===== config.mk =====
export PLATFORM = ihp-sg13g2
export DESIGN_NAME = ifu_prefetch_flat
export DESIGN_NICKNAME = d
export VERILOG_FILES = /design/src/rtl/ifu_prefetch_if.sv /design/src/rtl/ifu_prefetch.sv /design/src/flat_wrapper.sv
export SDC_FILE = /design/constraint.sdc
export NUM_CORES = 1
export LEC_CHECK = 0
export BUFFER_PORTS_ARGS = -buffer_cell sg13g2_buf_2
export CAP_MARGIN = 20
export CORE_MARGIN = 20
export CORE_UTILIZATION = 35
export CTS_CLUSTER_DIAMETER = 120
export DETAILED_ROUTE_END_ITERATION = 12
export PLACE_DENSITY_LB_ADDON = 0.25
export SYNTH_ARGS = -nofsm -noshare
export SYNTH_HDL_FRONTEND = slang
export SYNTH_SLANG_ARGS = --single-unit

===== constraint.sdc =====
create_clock -name clk -period 4.2 [get_ports clk]
set_input_delay 0.21 -clock clk [delete_from_list [all_inputs] [get_ports clk]]
set_output_delay 0.21 -clock clk [all_outputs]
set_load 0.01 [all_outputs]

===== src/rtl/ifu_prefetch_if.sv =====
// Instruction-memory bus between the fetch unit (master) and the memory (slave).
// Requests carry an address plus a full-PC tag; responses return data with the
// tag of the request they answer, strictly in request order.
interface ifu_prefetch_if #(
    parameter int XLEN      = 32,
    parameter int ADDR_W    = 16,
    parameter int INSTR_LEN = 32
);
    logic [ADDR_W-1:0]    instr_mem_addr;
    logic                 instr_mem_addr_valid;
    logic                 instr_mem_addr_ready;
    logic [XLEN-1:0]      instr_mem_tag_out;
    logic [INSTR_LEN-1:0] instr_mem_rdata;
    logic                 instr_mem_rdata_valid;
    logic [XLEN-1:0]      instr_mem_tag_in;

    modport master (
        output instr_mem_addr,
        output instr_mem_addr_valid,
        output instr_mem_tag_out,
        input  instr_mem_addr_ready,
        input  instr_mem_rdata,
        input  instr_mem_rdata_valid,
        input  instr_mem_tag_in
    );

    modport slave (
        input  instr_mem_addr,
        input  instr_mem_addr_valid,
        input  instr_mem_tag_out,
        output instr_mem_addr_ready,
        output instr_mem_rdata,
        output instr_mem_rdata_valid,
        output instr_mem_tag_in
    );
endinterface


===== src/rtl/ifu_prefetch.sv =====
// Decoupled instruction-fetch unit with credit-based issue and a small fetch
// queue (FQ). Keeps up to MAX_OUTST requests in flight, discards wrong-path
// responses after a redirect, and never lets the FQ overflow because a request
// is only issued when a free FQ slot is reserved for its response.
// Optional feature: define IFU_FQ_BYPASS_EN to forward a response straight to
// decode in the same cycle when the FQ is empty and decode is not stalled.
module ifu_prefetch #(
    parameter int XLEN      = 32,
    parameter int ADDR_W    = 16,
    parameter int INSTR_LEN = 32,
    parameter int FQ_DEPTH  = 4,
    parameter int MAX_OUTST = 4,
    parameter int PC_INC    = 4
) (
    input  logic                 clk,
    input  logic                 rst,
    input  logic [XLEN-1:0]      reset_vector,
    ifu_prefetch_if.master       mem,
    input  logic [XLEN-1:0]      pc_exu,
    input  logic                 pc_load,
    input  logic                 pipe_stall,
    output logic [INSTR_LEN-1:0] instr,
    output logic                 instr_valid,
    output logic [XLEN-1:0]      instr_tag
);
    localparam int PTR_W = $clog2(FQ_DEPTH);
    localparam int CNT_W = PTR_W + 1;
    localparam int OUT_W = $clog2(MAX_OUTST + 1);
    localparam int SUM_W = ((OUT_W > CNT_W) ? OUT_W : CNT_W) + 1;

    logic [XLEN-1:0]  pc_reg, pc_next;
    logic [OUT_W-1:0] outst_reg, outst_next;
    logic [OUT_W-1:0] drop_reg, drop_next;
    logic [PTR_W-1:0] rd_ptr_reg, rd_ptr_next;
    logic [PTR_W-1:0] wr_ptr_reg, wr_ptr_next;
    logic [CNT_W-1:0] fq_cnt_reg, fq_cnt_next;

    logic [INSTR_LEN-1:0] fq_data [FQ_DEPTH];
    logic [XLEN-1:0]      fq_tag  [FQ_DEPTH];

    logic             fq_empty;
    logic             rsp_valid;
    logic             rsp_drop;
    logic             rsp_keep;
    logic [SUM_W-1:0] credit_used;
    logic             issue_valid;
    logic             issue_fire;
    logic             bypass;
    logic             fq_push;
    logic             fq_pop;

    assign fq_empty = (fq_cnt_reg == '0);

    // A response seen with nothing outstanding (e.g. a leftover from before a
    // reset) is ignored rather than allowed to underflow the counters.
    assign rsp_valid = mem.instr_mem_rdata_valid && (outst_reg != '0);
    assign rsp_drop  = rsp_valid && (drop_reg != '0);
    assign rsp_keep  = rsp_valid && (drop_reg == '0);

    // Live requests (those whose data will be kept) each own one FQ slot.
    assign credit_used = SUM_W'(outst_reg) - SUM_W'(drop_reg) + SUM_W'(fq_cnt_reg);

    assign issue_valid = !rst && !pc_load
                       && (outst_reg < OUT_W'(MAX_OUTST))
                       && (credit_used < SUM_W'(FQ_DEPTH));
    assign issue_fire  = issue_valid && mem.instr_mem_addr_ready;

    assign mem.instr_mem_addr       = pc_reg[ADDR_W-1:0];
    assign mem.instr_mem_tag_out    = pc_reg;
    assign mem.instr_mem_addr_valid = issue_valid;

`ifdef IFU_FQ_BYPASS_EN
    assign bypass = fq_empty && rsp_keep && !pipe_stall && !pc_load;
`else
    assign bypass = 1'b0;
`endif

    assign fq_pop  = !rst && !fq_empty && !pc_load && !pipe_stall;
    assign fq_push = rsp_keep && !pc_load && !bypass;

    assign instr_valid = !rst && ((!fq_empty && !pc_load) || bypass);
    assign instr       = bypass ? mem.instr_mem_rdata  : fq_data[rd_ptr_reg];
    assign instr_tag   = bypass ? mem.instr_mem_tag_in : fq_tag[rd_ptr_reg];

    // Fetch-queue storage: one register pair per entry, written at the tail slot
    for (genvar gi = 0; gi < FQ_DEPTH; gi++) begin : g_fq
        logic [INSTR_LEN-1:0] data_reg;
        logic [XLEN-1:0]      tag_reg;
        logic                 wr_en;

        assign wr_en = fq_push && (wr_ptr_reg == PTR_W'(gi));

        // Capture a kept response when this entry is the current write slot
        always_ff @(posedge clk) begin
            if (wr_en) begin
                data_reg <= mem.instr_mem_rdata;
                tag_reg  <= mem.instr_mem_tag_in;
            end
        end

        assign fq_data[gi] = data_reg;
        assign fq_tag[gi]  = tag_reg;
    end

    // Next-state: redirect overrides issue, response bookkeeping and FQ traffic
    always_comb begin
        pc_next     = pc_reg;
        outst_next  = outst_reg;
        drop_next   = drop_reg;
        rd_ptr_next = rd_ptr_reg;
        wr_ptr_next = wr_ptr_reg;
        fq_cnt_next = fq_cnt_reg;
        if (pc_load) begin
            // Everything still in flight after this cycle belongs to the old
            // path, including a response arriving right now.
            pc_next     = pc_exu;
            outst_next  = outst_reg - OUT_W'(rsp_valid);
            drop_next   = outst_next;
            rd_ptr_next = '0;
            wr_ptr_next = '0;
            fq_cnt_next = '0;
        end else begin
            if (issue_fire) begin
                pc_next = pc_reg + XLEN'(PC_INC);
            end
            outst_next = outst_reg + OUT_W'(issue_fire) - OUT_W'(rsp_valid);
            if (rsp_drop) begin
                drop_next = drop_reg - OUT_W'(1);
            end
            if (fq_push) begin
                wr_ptr_next = wr_ptr_reg + PTR_W'(1);
            end
            if (fq_pop) begin
                rd_ptr_next = rd_ptr_reg + PTR_W'(1);
            end
            fq_cnt_next = fq_cnt_reg + CNT_W'(fq_push) - CNT_W'(fq_pop);
        end
    end

    // State register with synchronous reset to the reset vector and empty FQ
    always_ff @(posedge clk) begin
        if (rst) begin
            pc_reg     <= reset_vector;
            outst_reg  <= '0;
            drop_reg   <= '0;
            rd_ptr_reg <= '0;
            wr_ptr_reg <= '0;
            fq_cnt_reg <= '0;
        end else begin
            pc_reg     <= pc_next;
            outst_reg  <= outst_next;
            drop_reg   <= drop_next;
            rd_ptr_reg <= rd_ptr_next;
            wr_ptr_reg <= wr_ptr_next;
            fq_cnt_reg <= fq_cnt_next;
        end
    end

    // Memory must never answer when nothing is outstanding
    a_no_orphan_rsp: assert property (@(posedge clk) disable iff (rst)
        !(mem.instr_mem_rdata_valid && (outst_reg == '0)));

    // Counter invariants
    a_drop_le_outst: assert property (@(posedge clk) disable iff (rst)
        (drop_reg <= outst_reg) && (outst_reg <= OUT_W'(MAX_OUTST)));
    a_credit_bound: assert property (@(posedge clk) disable iff (rst)
        credit_used <= SUM_W'(FQ_DEPTH));

endmodule

===== src/flat_wrapper.sv =====
// flat-port wrapper written by rule: the top's interface ports become plain ports
module ifu_prefetch_flat 
#(
    parameter int XLEN      = 32,
    parameter int ADDR_W    = 16,
    parameter int INSTR_LEN = 32,
    parameter int FQ_DEPTH  = 4,
    parameter int MAX_OUTST = 4,
    parameter int PC_INC    = 4
)
  (clk, rst, reset_vector, pc_exu, pc_load, pipe_stall, instr, instr_valid, instr_tag, mem_instr_mem_addr, mem_instr_mem_addr_valid, mem_instr_mem_tag_out, mem_instr_mem_addr_ready, mem_instr_mem_rdata, mem_instr_mem_rdata_valid, mem_instr_mem_tag_in);
  ifu_prefetch_if #(.XLEN(XLEN), .ADDR_W(ADDR_W), .INSTR_LEN(INSTR_LEN)) mem_i ();
  input  logic clk;
  input  logic rst;
  input  logic [XLEN-1:0] reset_vector;
  input  logic [XLEN-1:0] pc_exu;
  input  logic pc_load;
  input  logic pipe_stall;
  output logic [INSTR_LEN-1:0] instr;
  output logic instr_valid;
  output logic [XLEN-1:0] instr_tag;
  output wire logic [$bits(mem_i.instr_mem_addr)-1:0] mem_instr_mem_addr;
  output wire logic [$bits(mem_i.instr_mem_addr_valid)-1:0] mem_instr_mem_addr_valid;
  output wire logic [$bits(mem_i.instr_mem_tag_out)-1:0] mem_instr_mem_tag_out;
  input wire logic [$bits(mem_i.instr_mem_addr_ready)-1:0] mem_instr_mem_addr_ready;
  input wire logic [$bits(mem_i.instr_mem_rdata)-1:0] mem_instr_mem_rdata;
  input wire logic [$bits(mem_i.instr_mem_rdata_valid)-1:0] mem_instr_mem_rdata_valid;
  input wire logic [$bits(mem_i.instr_mem_tag_in)-1:0] mem_instr_mem_tag_in;
  assign mem_instr_mem_addr = mem_i.instr_mem_addr;
  assign mem_instr_mem_addr_valid = mem_i.instr_mem_addr_valid;
  assign mem_instr_mem_tag_out = mem_i.instr_mem_tag_out;
  assign mem_i.instr_mem_addr_ready = mem_instr_mem_addr_ready;
  assign mem_i.instr_mem_rdata = mem_instr_mem_rdata;
  assign mem_i.instr_mem_rdata_valid = mem_instr_mem_rdata_valid;
  assign mem_i.instr_mem_tag_in = mem_instr_mem_tag_in;
  ifu_prefetch #(.XLEN(XLEN), .ADDR_W(ADDR_W), .INSTR_LEN(INSTR_LEN), .FQ_DEPTH(FQ_DEPTH), .MAX_OUTST(MAX_OUTST), .PC_INC(PC_INC)) u_core (.clk(clk), .rst(rst), .reset_vector(reset_vector), .mem(mem_i), .pc_exu(pc_exu), .pc_load(pc_load), .pipe_stall(pipe_stall), .instr(instr), .instr_valid(instr_valid), .instr_tag(instr_tag));
endmodule

===== ihp-sg13g2_excerpts/config.mk =====
# Some lines of ihp-sg13g2/config.mk
# A value set with ?= is a default, which the design's own settings replace.
export DONT_USE_CELLS += \
sg13g2_lgcp_1 \
sg13g2_sighold \
sg13g2_slgcp_1 \
sg13g2_dfrbp_2
export IO_PLACER_V ?= Metal2
export IO_PLACER_H ?= Metal3
export MIN_ROUTING_LAYER    ?= Metal2
export MAX_ROUTING_LAYER    ?= Metal5

===== ihp-sg13g2_excerpts/tech.lef =====
# Some lines of ihp-sg13g2/lef/sg13g2_tech.lef
LAYER Metal2
  TYPE ROUTING ;
  DIRECTION VERTICAL ;
  PITCH 0.48 ;
  WIDTH 0.20 ;
END Metal2
LAYER Metal3
  TYPE ROUTING ;
  DIRECTION HORIZONTAL ;
  PITCH 0.42 ;
  WIDTH 0.20 ;
END Metal3
LAYER Metal4
  TYPE ROUTING ;
  DIRECTION VERTICAL ;
  PITCH 0.48 ;
  WIDTH 0.20 ;
END Metal4
LAYER Metal5
  TYPE ROUTING ;
  DIRECTION HORIZONTAL ;
  PITCH 0.42 ;
  WIDTH 0.20 ;
END Metal5
# Some lines of ihp-sg13g2/lef/sg13g2_stdcell.lef
SITE CoreSite
  CLASS CORE ;
  SIZE 0.48 BY 3.78 ;
END CoreSite

===== ihp-sg13g2_excerpts/setRC.tcl =====
# Some lines of ihp-sg13g2/setRC.tcl
# kohm/um and pF/um, for estimates until the routed wires are extracted.
set_layer_rc -layer Metal2 -resistance 2.53519E-03 -capacitance 1.69121E-04
set_layer_rc -layer Metal3 -resistance 1.54329E-03 -capacitance 1.82832E-04
set_layer_rc -layer Metal4 -resistance 6.31424E-04 -capacitance 1.66454E-04
set_layer_rc -layer Metal5 -resistance 6.84051E-04 -capacitance 8.57431E-05
set_wire_rc -signal -resistance 2.07259E-03 -capacitance 1.73072E-04
set_wire_rc -clock -resistance 2.48603E-03 -capacitance 1.44812E-04

===== ihp-sg13g2_excerpts/cells.lib =====
/* An excerpt, not the whole library; the values are those that the flow read. It holds, for a
   selection of cell families, the type with the most instances after synthesis (run 1). Some cells
   of the worst setup path after layout (run 1) are included. Some of that path's arcs have their
   delay table, in full. Further tables are examples, with their first few index points only.
   Everything else is left out. */
/* ihp-sg13g2/lib/sg13g2_stdcell_typ_1p20V_25C.lib */
library (sg13g2_stdcell_typ_1p20V_25C) {
  delay_model : table_lookup;
  capacitive_load_unit (1,pf);
  leakage_power_unit : "1pW";
  time_unit : "1ns";
  voltage_unit : "1V";
  input_threshold_pct_fall : 50;
  input_threshold_pct_rise : 50;
  nom_temperature : 25;
  nom_voltage : 1.2;
  output_threshold_pct_fall : 50;
  output_threshold_pct_rise : 50;
  slew_lower_threshold_pct_fall : 20;
  slew_lower_threshold_pct_rise : 20;
  slew_upper_threshold_pct_fall : 80;
  slew_upper_threshold_pct_rise : 80;
  operating_conditions (sg13g2_stdcell_typ_1p20V_25C) {
    process : 1;
    temperature : 25;
    voltage : 1.2;
  }
  lu_table_template (TIMING_DELAY_7x7ds1) {
    variable_1 : input_net_transition;
    variable_2 : total_output_net_capacitance;
  }
  power_lut_template (passive_POWER_7x1ds1) {
    variable_1 : input_transition_time;
  }
  cell (sg13g2_buf_1) {
    area : 7.2576;
    cell_leakage_power : 110.317;
    pin (X) {
      direction : "output";
      function : "A";
      max_capacitance : 0.3;
    }
    pin (A) {
      direction : "input";
      capacitance : 0.00226339;
    }
  }
  cell (sg13g2_dfrbpq_1) {
    area : 48.9888;
    cell_leakage_power : 510.516;
    pin (Q) {
      direction : "output";
      function : "IQ";
      max_capacitance : 0.3;
    }
    pin (CLK) {
      direction : "input";
      capacitance : 0.00276968;
      internal_power () {
        rise_power (passive_POWER_7x1ds1) {
          index_1 ("0.0186, 0.0966, 0.174");
          values ( \
            "0.0110468, 0.0106605, 0.0106869" \
          );
        }
      }
    }
    pin (D) {
      direction : "input";
      capacitance : 0.00141962;
    }
    pin (RESET_B) {
      direction : "input";
      capacitance : 0.00508666;
    }
    ff (IQ,IQN) {
      clear : "RESET_B'";
      clocked_on : "CLK";
      next_state : "D";
    }
  }
  cell (sg13g2_mux2_1) {
    area : 18.144;
    cell_leakage_power : 246.339;
    pin (X) {
      direction : "output";
      function : "(!S*A0)+(S*A1)";
      max_capacitance : 0.3;
    }
    pin (A0) {
      direction : "input";
      capacitance : 0.00278055;
    }
    pin (A1) {
      direction : "input";
      capacitance : 0.00288461;
    }
    pin (S) {
      direction : "input";
      capacitance : 0.00505031;
    }
  }
  cell (sg13g2_nor3_1) {
    area : 9.072;
    pin (Y) {
      direction : "output";
      function : "!(A+B+C)";
      max_capacitance : 0.3;
      timing () {
        related_pin : "A";
        timing_sense : negative_unate;
        timing_type : combinational;
        cell_fall (TIMING_DELAY_7x7ds1) {
          index_1 ("0.0186, 0.0966, 0.174, 0.3294, 0.6408, 1.263, 2.5074");
          index_2 ("0.001, 0.0234, 0.039, 0.0648, 0.108, 0.18, 0.3");
          values ( \
            "0.0278029, 0.0786997, 0.112268, 0.167292, 0.258999, 0.411497, 0.665395", \
            "0.0590057, 0.125673, 0.161481, 0.217407, 0.309087, 0.461483, 0.715203", \
            "0.0774816, 0.161785, 0.203353, 0.263944, 0.358093, 0.510699, 0.764345", \
            "0.102843, 0.216692, 0.26917, 0.342482, 0.448096, 0.60715, 0.861856", \
            "0.136892, 0.296937, 0.368279, 0.46441, 0.595926, 0.780998, 1.05418", \
            "0.17963, 0.408639, 0.510187, 0.642554, 0.821055, 1.05737, 1.38524", \
            "0.229591, 0.550907, 0.699447, 0.892119, 1.14014, 1.46802, 1.89721" \
          );
        }
      }
    }
    pin (A) {
      direction : "input";
      capacitance : 0.00301098;
    }
    pin (B) {
      direction : "input";
      capacitance : 0.00302226;
    }
    pin (C) {
      direction : "input";
      capacitance : 0.00289876;
    }
  }
  cell (sg13g2_or3_1) {
    area : 12.7008;
    pin (X) {
      direction : "output";
      function : "(A+B+C)";
      max_capacitance : 0.3;
      timing () {
        related_pin : "B";
        timing_sense : positive_unate;
        timing_type : combinational;
        cell_fall (TIMING_DELAY_7x7ds1) {
          index_1 ("0.0186, 0.0966, 0.174, 0.3294, 0.6408, 1.263, 2.5074");
          index_2 ("0.001, 0.0234, 0.039, 0.0648, 0.108, 0.18, 0.3");
          values ( \
            "0.128107, 0.203094, 0.240933, 0.300179, 0.396809, 0.556906, 0.823261", \
            "0.156272, 0.231527, 0.269774, 0.328907, 0.425563, 0.585704, 0.852069", \
            "0.177169, 0.254006, 0.292505, 0.351961, 0.448708, 0.608977, 0.87564", \
            "0.209146, 0.28931, 0.328312, 0.388304, 0.485781, 0.645965, 0.91237", \
            "0.253286, 0.340232, 0.380473, 0.440705, 0.538595, 0.699444, 0.966367", \
            "0.31122, 0.411361, 0.453286, 0.516435, 0.613602, 0.774322, 1.04102", \
            "0.38955, 0.50993, 0.557556, 0.623937, 0.725409, 0.886033, 1.15326" \
          );
        }
      }
    }
    pin (A) {
      direction : "input";
      capacitance : 0.00259423;
    }
    pin (B) {
      direction : "input";
      capacitance : 0.00252763;
    }
    pin (C) {
      direction : "input";
      capacitance : 0.00240308;
    }
  }
}

### The excerpt's cells in the synthesized netlist (run 1)

Instances and area:

| cell | count | area of all instances (um^2) |
|---|---|---|
| dfrbpq_1 | 301 | 14745.6 |
| mux2_1 | 256 | 4644.9 |
| buf_1 | 70 | 508.0 |
| nor3_1 | 19 | 172.4 |
| or3_1 | 3 | 38.1 |
| other types (30) | 421 | 5903.1 |
| total | 1070 | 26012.1 |

### Slew, load and delay along the final worst setup path (run 1)

Loads are pin plus wire capacitance. Wire resistance can move a delay away from a plain table lookup.

| start of the path | value |
|---|---|
| path kind | register to register |
| clock arrival at the launching flip-flop | 0.3214 ns |

Arc by arc:

| cell | arc | transitions | wire delay to the input (ns) | input slew (ns) | load (pF) | cell delay (ns) | output arrival (ns) |
|---|---|---|---|---|---|---|---|
| dfrbpq_1 | CLK->Q | rise->rise | 0.0000 | 0.0265 | 0.0281 | 0.2383 | 0.5597 |
| nor3_1 | A->Y | rise->fall | 0.0001 | 0.1198 | 0.0132 | 0.1036 | 0.6634 |
| or3_1 | B->X | fall->fall | 0.0001 | 0.0706 | 0.0130 | 0.1870 | 0.8505 |
| nor3_1 | C->Y | fall->rise | 0.0002 | 0.0638 | 0.0283 | 0.3154 | 1.1661 |
| inv_1 | A->Y | rise->fall | 0.0010 | 0.3766 | 0.0036 | 0.0836 | 1.2506 |
| nor3_1 | C->Y | fall->rise | 0.0000 | 0.0669 | 0.0491 | 0.4987 | 1.7494 |
| buf_1 | A->X | rise->rise | 0.0010 | 0.6273 | 0.0620 | 0.3528 | 2.1032 |
| buf_1 | A->X | rise->rise | 0.0017 | 0.2580 | 0.0547 | 0.2742 | 2.3791 |
| mux2_1 | S->X | rise->fall | 0.0008 | 0.2276 | 0.0035 | 0.2111 | 2.5910 |

| at the end point | value |
|---|---|
| data arrival time | 2.5910 ns |
| required time | 4.3984 ns |
| setup slack | 1.8074 ns |

==> reports/metrics.csv, run 1 <==
stage,metric,value,unit
run_status,run status,"complete, no violations",
sta,time the worst path needs with I/O delays and setup,2390,ps
global_route,largest net degree at the start of global routing,9,
critical_path,Worst Path Arrival,2590,ps
route,total wire length after detailed routing,50700,µm
synthesis,synthesized flop and latch total,301,
global_route,total overflow reported by the global router,0,
route,Routed Antenna Nets,0,
synthesis,YS warnings,1,
sta,max-fanout violation count,0,
pwr,net switching power of the design,1240,µW
sta,Hold Fails Final Rpt,0,
synthesis,post-synthesis sequential area ratio,0.567,
route,number of detailed-routing iterations run before antenna repair,4,
sta,aggregate negative setup slack,0,ps
flow_run,number of max-cap violations,0,
pwr,combinational share of power,0.095,
synthesis,most used flip-flop cell after synthesis,sg13g2_dfrbpq_1,
sta,transition time of the tightest slew-check pin,627,ps
cts,cts-stage hold buffer count,0,
critical_path,CP Class,register to register,
pwr,Internal Pwr Total,6120,µW
route,via count,9335,
global_route,via count of the first global-routing pass,10622,
critical_path,worst reg2reg path endpoint,u_core.g_fq[0].data_reg[11]$_DFFE_PP_,
die,Std-Cell Rows,71,
final_layout,Syn-to-layout area delta,23.9,%
cts,H-Tree Level Count,3,
cts,clock slew seen by the registers of the worst setup and hold paths,30,ps
critical_path,worst flop-to-flop path startpoint,u_core.outst_reg[2]$_SDFF_PP0_,
sta,worst clock skew on the final layout,12.2,ps
final_layout,Inserted Diodes,0,
die,Total Die Area,97700,µm²
synthesis,leading post-synthesis cells by cell area,"sg13g2_dfrbpq_1 57%, sg13g2_mux2_1 18%, sg13g2_mux4_1 9.4%, sg13g2_buf_1 2.0%, sg13g2_a21oi_1 1.6%",
pwr,power per cell area,229,nW/µm²
cts,number of buffers created by CTS,47,
critical_path,startpoint type of the worst setup path,register,
synthesis,ranking of synthesized cells by instance count,"301 x sg13g2_dfrbpq_1, 256 x sg13g2_mux2_1, 70 x sg13g2_buf_1",
synthesis,"area leader, netlist",sg13g2_dfrbpq_1,
placement,final weighted congestion in routability-driven placement,0.592,
route,drt drc,0,
critical_path,capturing element type of the critical path,register,
pwr,sequential group share of total power,0.579,
die,well-tap cell count,0,
synthesis,synth unique cells,35,
pwr,portion of total power attributed to the clock network,0.326,
sta,number of max-slew violations in the final report,0,
sta,setup repair after global routing missed its margin,false,
critical_path,required arrival time at the worst endpoint,4400,ps
critical_path,highest fanout seen on the critical path,8,
placement,IO buf count,247,
synthesis,summed instance area of the synthesized netlist,26000,µm²
sta,Max transition margin,0.750,
worst_hold_path,Worst Hold End,u_core.mem.instr_mem_tag_out[0]$_DFFE_PP_,
cts,TritonCTS clock tree,done,
global_route,GRT Total Usage,0.0674,
final_layout,share of layout cells above drive strength 1,0.183,
route,final routed wire length divided by cell count,30.7,µm
critical_path,worst setup slack for register-to-register paths,1810,ps
placement,Detail Placement HPWL,39100,µm
route,via-per-instance ratio,5.65,
worst_hold_path,type of the tightest min-delay check,primary input to register,
route,initial DRC count,334,
synthesis,cell with the most instances after synthesis,sg13g2_dfrbpq_1,
die,Starting Density,0.356,
final_layout,Post-layout nets,1786,
die,die height,313,µm
die,Std-Cell Core Area,73000,µm²
synthesis,synthesized instance count,1070,
cts,clock latency reported for the late side of the worst-skew pair,320,ps
die,I/O pin count,248,
global_route,initial antenna violation count,0,
pwr,Leakage Power,2.75,µW
cts,"Setup Fix Bufs, Post-CTS",0,
sta,highest attainable clock frequency,418,MHz
global_route,global-route wire length before repair,77300,µm
cts,number of sinks handled by clock tree synthesis,301,
worst_hold_path,hold wc startpoint,reset_vector[0],
pwr,switching fraction of total power,0.168,
synthesis,Post-Syn Area per Cell,24.3,µm²
cts,root buffer cell,sg13g2_buf_8,
cts,count of instances resized after the clock tree is built,0,
placement,Placed Cells,1603,
critical_path,number of cells on the worst reg-to-reg path,8,
synthesis,share of the synthesized area in the top cell type,0.567,
die,floorplan die width,313,µm
pwr,IR Drop Worst-Case VDD,2.93,mV
worst_hold_path,number of cells on the worst hold path,3,
sta,final period utilization,0.570,
final_layout,"count of placed standard cells in the final layout, fillers left out",1653,
cts,buffer depth of the longest clock path,3,
sta,endpoints failing setup,0,
## cell type report
cell class / instances / area [µm²]
Fill cell: 4216 / 40800
Sequential cell: 301 / 14700
Multi-Input combinational cell: 648 / 10300
Timing Repair Buffer: 334 / 2880
Tie cell: 301 / 2180
Clock buffer: 50 / 2050
Inverter: 19 / 103
## stage by stage
| stage | util | hold WS [ps] | cell area [µm²] | total power, µW | worst slack (ps) |
|---|---|---|---|---|---|
| 6_report | 0.441 | 57.2 | 32200 | 7360 | 1810 |
| 5_1_grt | 0.441 | 10.0 | 32200 | 7600 | 1310 |
| 4_1_cts | 0.441 | 23.2 | 32200 | 7420 | 1570 |
| 3_5_place_dp | 0.413 | 309 | 30200 | 5010 | 1540 |
| 3_3_place_gp | 0.413 | 298 | 30200 | 5000 | 1590 |
| 2_1_floorplan | - | 299 | 28200 | 4680 | 2580 |
## power groups by stage
stage	sequential (µW)	combinational [µW]	clock [µW]
after detailed placement	4300	714	0
after global routing	4280	776	2540
after floorplan	4270	410	0
final	4260	702	2400
after global placement	4290	711	0
after CTS	4260	719	2440
## logic make-up (layout without fill, tap and decap cells)
group           after synthesis  count (layout)  share of synthesized area
simple gates                183             183                     0.0633
buf+inv                     120             403                     0.0386
xor+xnor                      9               9                    0.00502
compound gates              136             136                     0.0536
flops                       301             301                      0.567
other cells                   1             301                   0.000279
mux                         320             320                      0.272
## per-layer routing
layer / GRT usage / vias up / wire length (µm)
Metal1: - / 5107 / -
Metal2: 0.155 / 4196 / 26300
Metal3: 0.118 / 32 / 24300
Metal4: 0 / 0 / 80
Metal5: 0 / - / 0
## worst max path at each step
stage	from	end	slack (ps)
6_report	u_core.outst_reg[2]$_SDFF_PP0_	u_core.g_fq[0].data_reg[11]$_DFFE_PP_	1810
3_3_place_gp	mem_instr_mem_rdata_valid	u_core.g_fq[0].data_reg[8]$_DFFE_PP_	1590
5_1_grt	u_core.outst_reg[2]$_SDFF_PP0_	u_core.g_fq[0].data_reg[8]$_DFFE_PP_	1310
4_1_cts	u_core.outst_reg[2]$_SDFF_PP0_	u_core.g_fq[0].data_reg[6]$_DFFE_PP_	1570
3_5_place_dp	mem_instr_mem_rdata_valid	u_core.g_fq[0].data_reg[4]$_DFFE_PP_	1540
2_1_floorplan	u_core.mem.instr_mem_tag_out[2]$_DFFE_PP_	u_core.mem.instr_mem_tag_out[31]$_DFFE_PP_	2580
## placed cells by master (no fill, tap or decap), types with 16 or more instances in the layout
master           count
sg13g2_a21oi_1      47
sg13g2_a221oi_1     18
sg13g2_a22oi_1      25
sg13g2_buf_1        85
sg13g2_buf_16       40
sg13g2_buf_2       248
sg13g2_dfrbpq_1    301
sg13g2_inv_1        19
sg13g2_mux2_1      256
sg13g2_mux4_1       64
sg13g2_nand2_1      44
sg13g2_nand3_1      16
sg13g2_nor2_1       34
sg13g2_nor3_1       19
sg13g2_o21ai_1      41
sg13g2_tiehi       301
## worst max-delay path, stage by stage, from the launching register on
cell,delay [ps]
sg13g2_dfrbpq_1,240
sg13g2_nor3_1,100
sg13g2_or3_1,190
sg13g2_nor3_1,320
sg13g2_inv_1,80
sg13g2_nor3_1,500
sg13g2_buf_1,350
sg13g2_buf_1,270
sg13g2_mux2_1,210
(Power assumes the default switching activity.)
==> inputs of run 2 (changes only) <==
==> constraint.sdc (replaced) <==
create_clock -name clk -period 2.15 [get_ports clk]
set_input_delay 0.1075 -clock clk [delete_from_list [all_inputs] [get_ports clk]]
set_output_delay 0.1075 -clock clk [all_outputs]
set_load 0.01 [all_outputs]
==> reports/metrics.csv, run 2 (synthesis gave the netlist of run 1 again) <==
stage,metric,value,unit
run_status,run status,"complete, no violations",
die,I/O pin count,248,
sta,final setup margin,193,ps
critical_path,peak per-stage delay on the critical path,210,ps
critical_path,"CP delay by family, top",buffers and inverters,
sta,endpoints failing setup,0,
sta,final period utilization,0.910,
global_route,total overflow reported by the global router,0,
sta,highest attainable clock frequency,511,MHz
cts,number of sinks handled by clock tree synthesis,301,
worst_hold_path,hold wc startpoint,pc_exu[16],
critical_path,startpoint type of the worst setup path,register,
cts,clock latency reported for the late side of the worst-skew pair,320,ps
sta,transition time of the tightest slew-check pin,426,ps
cts,buffer depth of the longest clock path,3,
sta,number of max-slew violations in the final report,0,
final_layout,fill count,4077,
critical_path,highest fanout seen on the critical path,7,
route,Metal3 layer wire length in the routed design,24000,µm
final_layout,register area,14700,µm²
final_layout,Inserted Diodes,0,
placement,placed instance area,30500,µm²
global_route,GRT Total Usage,0.0693,
final_layout,"top library cells by usage in the layout, fill and taps aside","301 x sg13g2_dfrbpq_1, 301 x sg13g2_tiehi, 276 x sg13g2_buf_2",
die,Starting Density,0.356,
route,total wire length after detailed routing,52200,µm
placement,pre-CTS setup slack,180,ps
placement,IO buf count,247,
critical_path,CP Class,register to primary output,
global_route,initial antenna violation count,0,
die,well-tap cell count,0,
final_layout,Syn-to-layout area delta,30.3,%
die,Std-Cell Rows,71,
placement,final weighted congestion in routability-driven placement,0.595,
sta,Max transition margin,0.830,
route,number of detailed-routing iterations run before antenna repair,4,
die,die height,313,µm
sta,Hold Fails Final Rpt,0,
cts,H-Tree Level Count,3,
pwr,IR Drop Worst-Case VDD,6.51,mV
critical_path,worst setup slack for register-to-register paths,300,ps
die,Std-Cell Core Area,73000,µm²
sta,aggregate negative setup slack,0,ps
critical_path,worst flop-to-flop path startpoint,u_core.outst_reg[1]$_SDFF_PP0_,
sta,time the worst path needs with I/O delays and setup,1960,ps
cts,clock slew seen by the registers of the worst setup and hold paths,30,ps
pwr,Leakage Power,2.69,µW
cts,root buffer cell,sg13g2_buf_8,
sta,worst clock skew on the final layout,8.91,ps
critical_path,Worst Path Buf+Inv,4,
route,final routed wire length divided by cell count,29.7,µm
die,floorplan die width,313,µm
final_layout,multi-input gate area in the final layout,10300,µm²
route,initial DRC count,288,
final_layout,design area,33900,µm²
critical_path,capturing element type of the critical path,primary output,
route,Metal2 layer wirelength in the final routing,27900,µm
critical_path,cells along the critical path,xnor2_1 -> xnor2_1 -> buf_2 -> and2_1 -> a221oi_1 -> nand4_1 -> buf_1 -> buf_1 -> and3_1 -> buf_2,
route,drt drc,0,
sta,setup repair after global routing missed its margin,false,
critical_path,cell type of the slowest stage on the worst timing path,sg13g2_nand4_1,
die,Total Die Area,97700,µm²
worst_hold_path,Worst Hold End,u_core.mem.instr_mem_tag_out[16]$_DFFE_PP_,
worst_hold_path,type of the tightest min-delay check,primary input to register,
global_route,largest net degree at the start of global routing,9,
worst_hold_path,number of cells on the worst hold path,3,
final_layout,Post-layout nets,1890,
critical_path,Worst Path Arrival,1850,ps
placement,Detail Placement HPWL,39700,µm
route,Routed Antenna Nets,0,
cts,number of buffers created by CTS,47,
critical_path,worst reg2reg path endpoint,u_core.mem.instr_mem_tag_out[7]$_DFFE_PP_,
cts,TritonCTS clock tree,done,
final_layout,share of layout cells above drive strength 1,0.196,
route,via-per-instance ratio,5.58,
critical_path,number of cells on the worst reg-to-reg path,11,
global_route,via count of the first global-routing pass,10959,
critical_path,required arrival time at the worst endpoint,2040,ps
flow_run,number of max-cap violations,0,
route,highest routed metal layer,Metal4,
pwr,power per cell area,427,nW/µm²
sta,max-fanout violation count,0,
route,via count,9808,
global_route,global-route wire length before repair,79300,µm
route,detailed-routed wire length on Metal4,313,µm
==> run 2: cell count changes in the layout (fill, tap and decap cells not counted) <==
cell / delta
sg13g2_buf_8: +6
sg13g2_buf_1: -16
sg13g2_buf_4: +7
sg13g2_buf_2: +28
sg13g2_dlygate4sd3_1: +79
==> run 2: worst min-delay path: stages <==
cell,delay [ps]
sg13g2_buf_2,50
sg13g2_a22oi_1,70
sg13g2_a21oi_1,70
==> run 2: layer usage <==
metal | track usage | vias up
Metal4 | 0 | 0
Metal2 | 0.165 | 4440
Metal5 | 0 | -
Metal1 | - | 5304
Metal3 | 0.117 | 64
==> run 2: report_power, final <==
part           switching (µW)  internal (µW)
sequential                175           8150
combinational             607            859
clock                    1640           3030
==> run 2: area by class of cell <==
cell class	instances	share of cell area
sequential	301	0.435
inverter	19	0.00305
tie	301	0.0645
clock buffer	50	0.0605
multi-input combinational	648	0.303
timing repair buffer	438	0.134
==> run 2: per-stage QoR <==
step                      utilization  total power (µW)  cells  hold WS (ps)
after detailed placement        0.418              9790   1625           279
final                           0.464             14500   1757          46.0
after CTS                       0.463             14600   1751          1.08
after floorplan                     -              9140   1370           207
after global placement          0.418              9770   1625           274
after global routing            0.464             14900   1757          3.39
==> run 2: worst max path at each step <==
| stage | startpoint | cells after the start | slack (ps) | endpoint |
|---|---|---|---|---|
| after detailed placement | u_core.outst_reg[1]$_SDFF_PP0_ | 10 | 180 | u_core.mem.instr_mem_tag_out[26]$_DFFE_PP_ |
| after CTS | u_core.outst_reg[1]$_SDFF_PP0_ | 9 | 20 | mem_instr_mem_addr_valid |
| after floorplan | u_core.mem.instr_mem_tag_out[2]$_DFFE_PP_ | 12 | 530 | u_core.mem.instr_mem_tag_out[31]$_DFFE_PP_ |
| final | u_core.outst_reg[1]$_SDFF_PP0_ | 10 | 190 | mem_instr_mem_addr_valid |
| after global placement | u_core.outst_reg[1]$_SDFF_PP0_ | 10 | 280 | u_core.mem.instr_mem_tag_out[26]$_DFFE_PP_ |
| after global routing | u_core.outst_reg[1]$_SDFF_PP0_ | 10 | 20 | mem_instr_mem_addr_valid |
==> run 2: timing repair <==
action	in CTS	in global routing
endpoints found under the setup margin	0	3
hold endpoints to repair	258	3
setup buffers	0	3
resized for setup	0	0
hold buffers	76	3
==> inputs of run 3 (changes only) <==
==> constraint.sdc (replaced) <==
create_clock -name clk -period 2.15 [get_ports clk]
set_input_delay 0.43 -clock clk [delete_from_list [all_inputs] [get_ports clk]]
set_output_delay 0.43 -clock clk [all_outputs]
set_load 0.01 [all_outputs]
==> reports/metrics.csv, run 3 (synthesis gave the netlist of run 1 again) <==
stage,metric,value,unit
global_route,global-route wire length before repair,77700,µm
run_status,run status,"complete, no violations",
critical_path,worst setup slack for register-to-register paths,200,ps
sta,setup repair after global routing missed its margin,true,
global_route,initial antenna violation count,0,
critical_path,Worst Path Arrival,1580,ps
final_layout,Post-layout nets,1821,
die,die height,313,µm
route,Metal2 layer wirelength in the final routing,26800,µm
placement,final weighted congestion in routability-driven placement,0.594,
cts,buffer depth of the longest clock path,3,
sta,number of max-slew violations in the final report,0,
sta,max-fanout violation count,0,
route,number of detailed-routing iterations run before antenna repair,5,
route,via count,9579,
route,Metal3 layer wire length in the routed design,23900,µm
final_layout,Syn-to-layout area delta,25.7,%
worst_hold_path,number of cells on the worst hold path,3,
critical_path,startpoint type of the worst setup path,register,
pwr,Leakage Power,2.74,µW
cts,H-Tree Level Count,3,
final_layout,register area,14700,µm²
critical_path,required arrival time at the worst endpoint,1720,ps
cts,TritonCTS clock tree,done,
global_route,GRT Total Usage,0.0677,
pwr,Internal Pwr Total,12000,µW
flow_run,number of max-cap violations,0,
critical_path,worst reg2reg path endpoint,u_core.mem.instr_mem_tag_out[4]$_DFFE_PP_,
critical_path,highest fanout seen on the critical path,5,
die,Total Die Area,97700,µm²
sta,time the worst path needs with I/O delays and setup,2010,ps
global_route,via count of the first global-routing pass,10721,
route,initial DRC count,285,
cts,number of sinks handled by clock tree synthesis,301,
route,Routed Antenna Nets,0,
sta,final setup margin,142,ps
cts,root buffer cell,sg13g2_buf_8,
die,floorplan die width,313,µm
critical_path,cells along the critical path,xnor2_1 -> xnor2_1 -> o21ai_1 -> a221oi_1 -> nand4_1 -> buf_2 -> and3_1 -> buf_2,
placement,pre-CTS setup slack,158,ps
pwr,sequential group share of total power,0.579,
final_layout,utilization after layout,0.448,
global_route,total overflow reported by the global router,0,
global_route,largest net degree at the start of global routing,9,
sta,endpoints failing setup,0,
sta,transition time of the tightest slew-check pin,462,ps
critical_path,CP Class,register to primary output,
route,detailed-routed wire length on Metal4,370,µm
placement,IO buf count,247,
placement,Detail Placement HPWL,39200,µm
route,total wire length after detailed routing,51000,µm
pwr,switching fraction of total power,0.168,
pwr,portion of total power attributed to the clock network,0.325,
critical_path,cell type of the slowest stage on the worst timing path,sg13g2_dfrbpq_2,
cts,clock latency reported for the late side of the worst-skew pair,320,ps
route,via-per-instance ratio,5.67,
final_layout,"top library cells by usage in the layout, fill and taps aside","301 x sg13g2_tiehi, 299 x sg13g2_dfrbpq_1, 270 x sg13g2_buf_2",
pwr,net switching power of the design,2410,µW
worst_hold_path,type of the tightest min-delay check,primary input to register,
sta,worst clock skew on the final layout,13.2,ps
worst_hold_path,hold wc startpoint,reset_vector[0],
pwr,power per cell area,440,nW/µm²
die,I/O pin count,248,
final_layout,share of layout cells above drive strength 1,0.203,
critical_path,peak per-stage delay on the critical path,200,ps
pwr,IR Drop Worst-Case VDD,9.08,mV
sta,final period utilization,0.934,
worst_hold_path,Worst Hold End,u_core.mem.instr_mem_tag_out[0]$_DFFE_PP_,
sta,Hold Fails Final Rpt,0,
critical_path,worst flop-to-flop path startpoint,u_core.outst_reg[1]$_SDFF_PP0_,
die,well-tap cell count,0,
die,Std-Cell Rows,71,
die,Std-Cell Core Area,73000,µm²
sta,highest attainable clock frequency,498,MHz
critical_path,capturing element type of the critical path,primary output,
final_layout,fill count,4163,
route,final routed wire length divided by cell count,30.2,µm
pwr,combinational share of power,0.095,
route,drt drc,0,
final_layout,most common library cell in the layout ignoring fill and taps,sg13g2_tiehi,
cts,number of buffers created by CTS,47,
critical_path,number of cells on the worst reg-to-reg path,13,
cts,clock slew seen by the registers of the worst setup and hold paths,30,ps
sta,Max transition margin,0.816,
final_layout,Inserted Diodes,0,
cts,cts-stage hold buffer count,0,
final_layout,multi-input gate area in the final layout,10300,µm²
die,Starting Density,0.356,
## run 3: worst max path at each step
stage                                                from                                    end
after floorplan           u_core.fq_cnt_reg[1]$_SDFF_PP0_               mem_instr_mem_addr_valid
after global placement          mem_instr_mem_rdata_valid   u_core.g_fq[0].data_reg[8]$_DFFE_PP_
after detailed placement        mem_instr_mem_rdata_valid  u_core.g_fq[0].data_reg[12]$_DFFE_PP_
after CTS                  u_core.outst_reg[1]$_SDFF_PP0_               mem_instr_mem_addr_valid
after global routing       u_core.outst_reg[1]$_SDFF_PP0_               mem_instr_mem_addr_valid
final                      u_core.outst_reg[1]$_SDFF_PP0_               mem_instr_mem_addr_valid
## run 3: timing repair
item                       4_1_cts  5_1_grt
gates resized for setup          1        2
setup endpoints to repair        1        1
setup buffers                    3        6
pin swaps                        2        6
## run 3: area by class of cell
cell class	count	area share
flip-flops and latches	301	0.451
multi-input cells	648	0.314
repair buffers	369	0.103
tie cells	301	0.0668
clock buffers	50	0.0627
inverters	19	0.00316
## run 3: power by group through the flow
stage          clock [µW]  sequential, µW  combinational (µW)
2_1_floorplan           0            8330                 800
4_1_cts              4770            8330                1400
6_report             4680            8330                1370
5_1_grt              4970            8370                1510
3_3_place_gp            0            8390                1390
3_5_place_dp            0            8400                1390
## run 3: worst max-delay path, delay by kind of cell, from the launching register on
| family | cells | cell delay (ps) |
|---|---|---|
| compound gates | 2 | 350 |
| xor+xnor | 2 | 270 |
| simple gates | 2 | 220 |
| flops | 1 | 200 |
| buf+inv | 2 | 200 |
## run 3: per-layer routing
layer / up-vias / share of wire / GRT usage
Metal1: 5152 / - / -
Metal2: 4342 / 0.53 / 0.160
Metal3: 85 / 0.47 / 0.115
Metal4: 0 / 0.0073 / 0
Metal5: - / 0 / 0
## run 3: stage by stage
step	hold slack (ps)	area (µm²)	cells	power [µW]	setup TNS (ps)
floorplan	299	28200	1370	9140	0
global placement	300	30600	1629	9780	0
detailed placement	309	30600	1629	9790	0
CTS	233	32700	1682	14500	0
global route	225	32700	1688	14900	-19.6
finish	277	32700	1688	14400	0
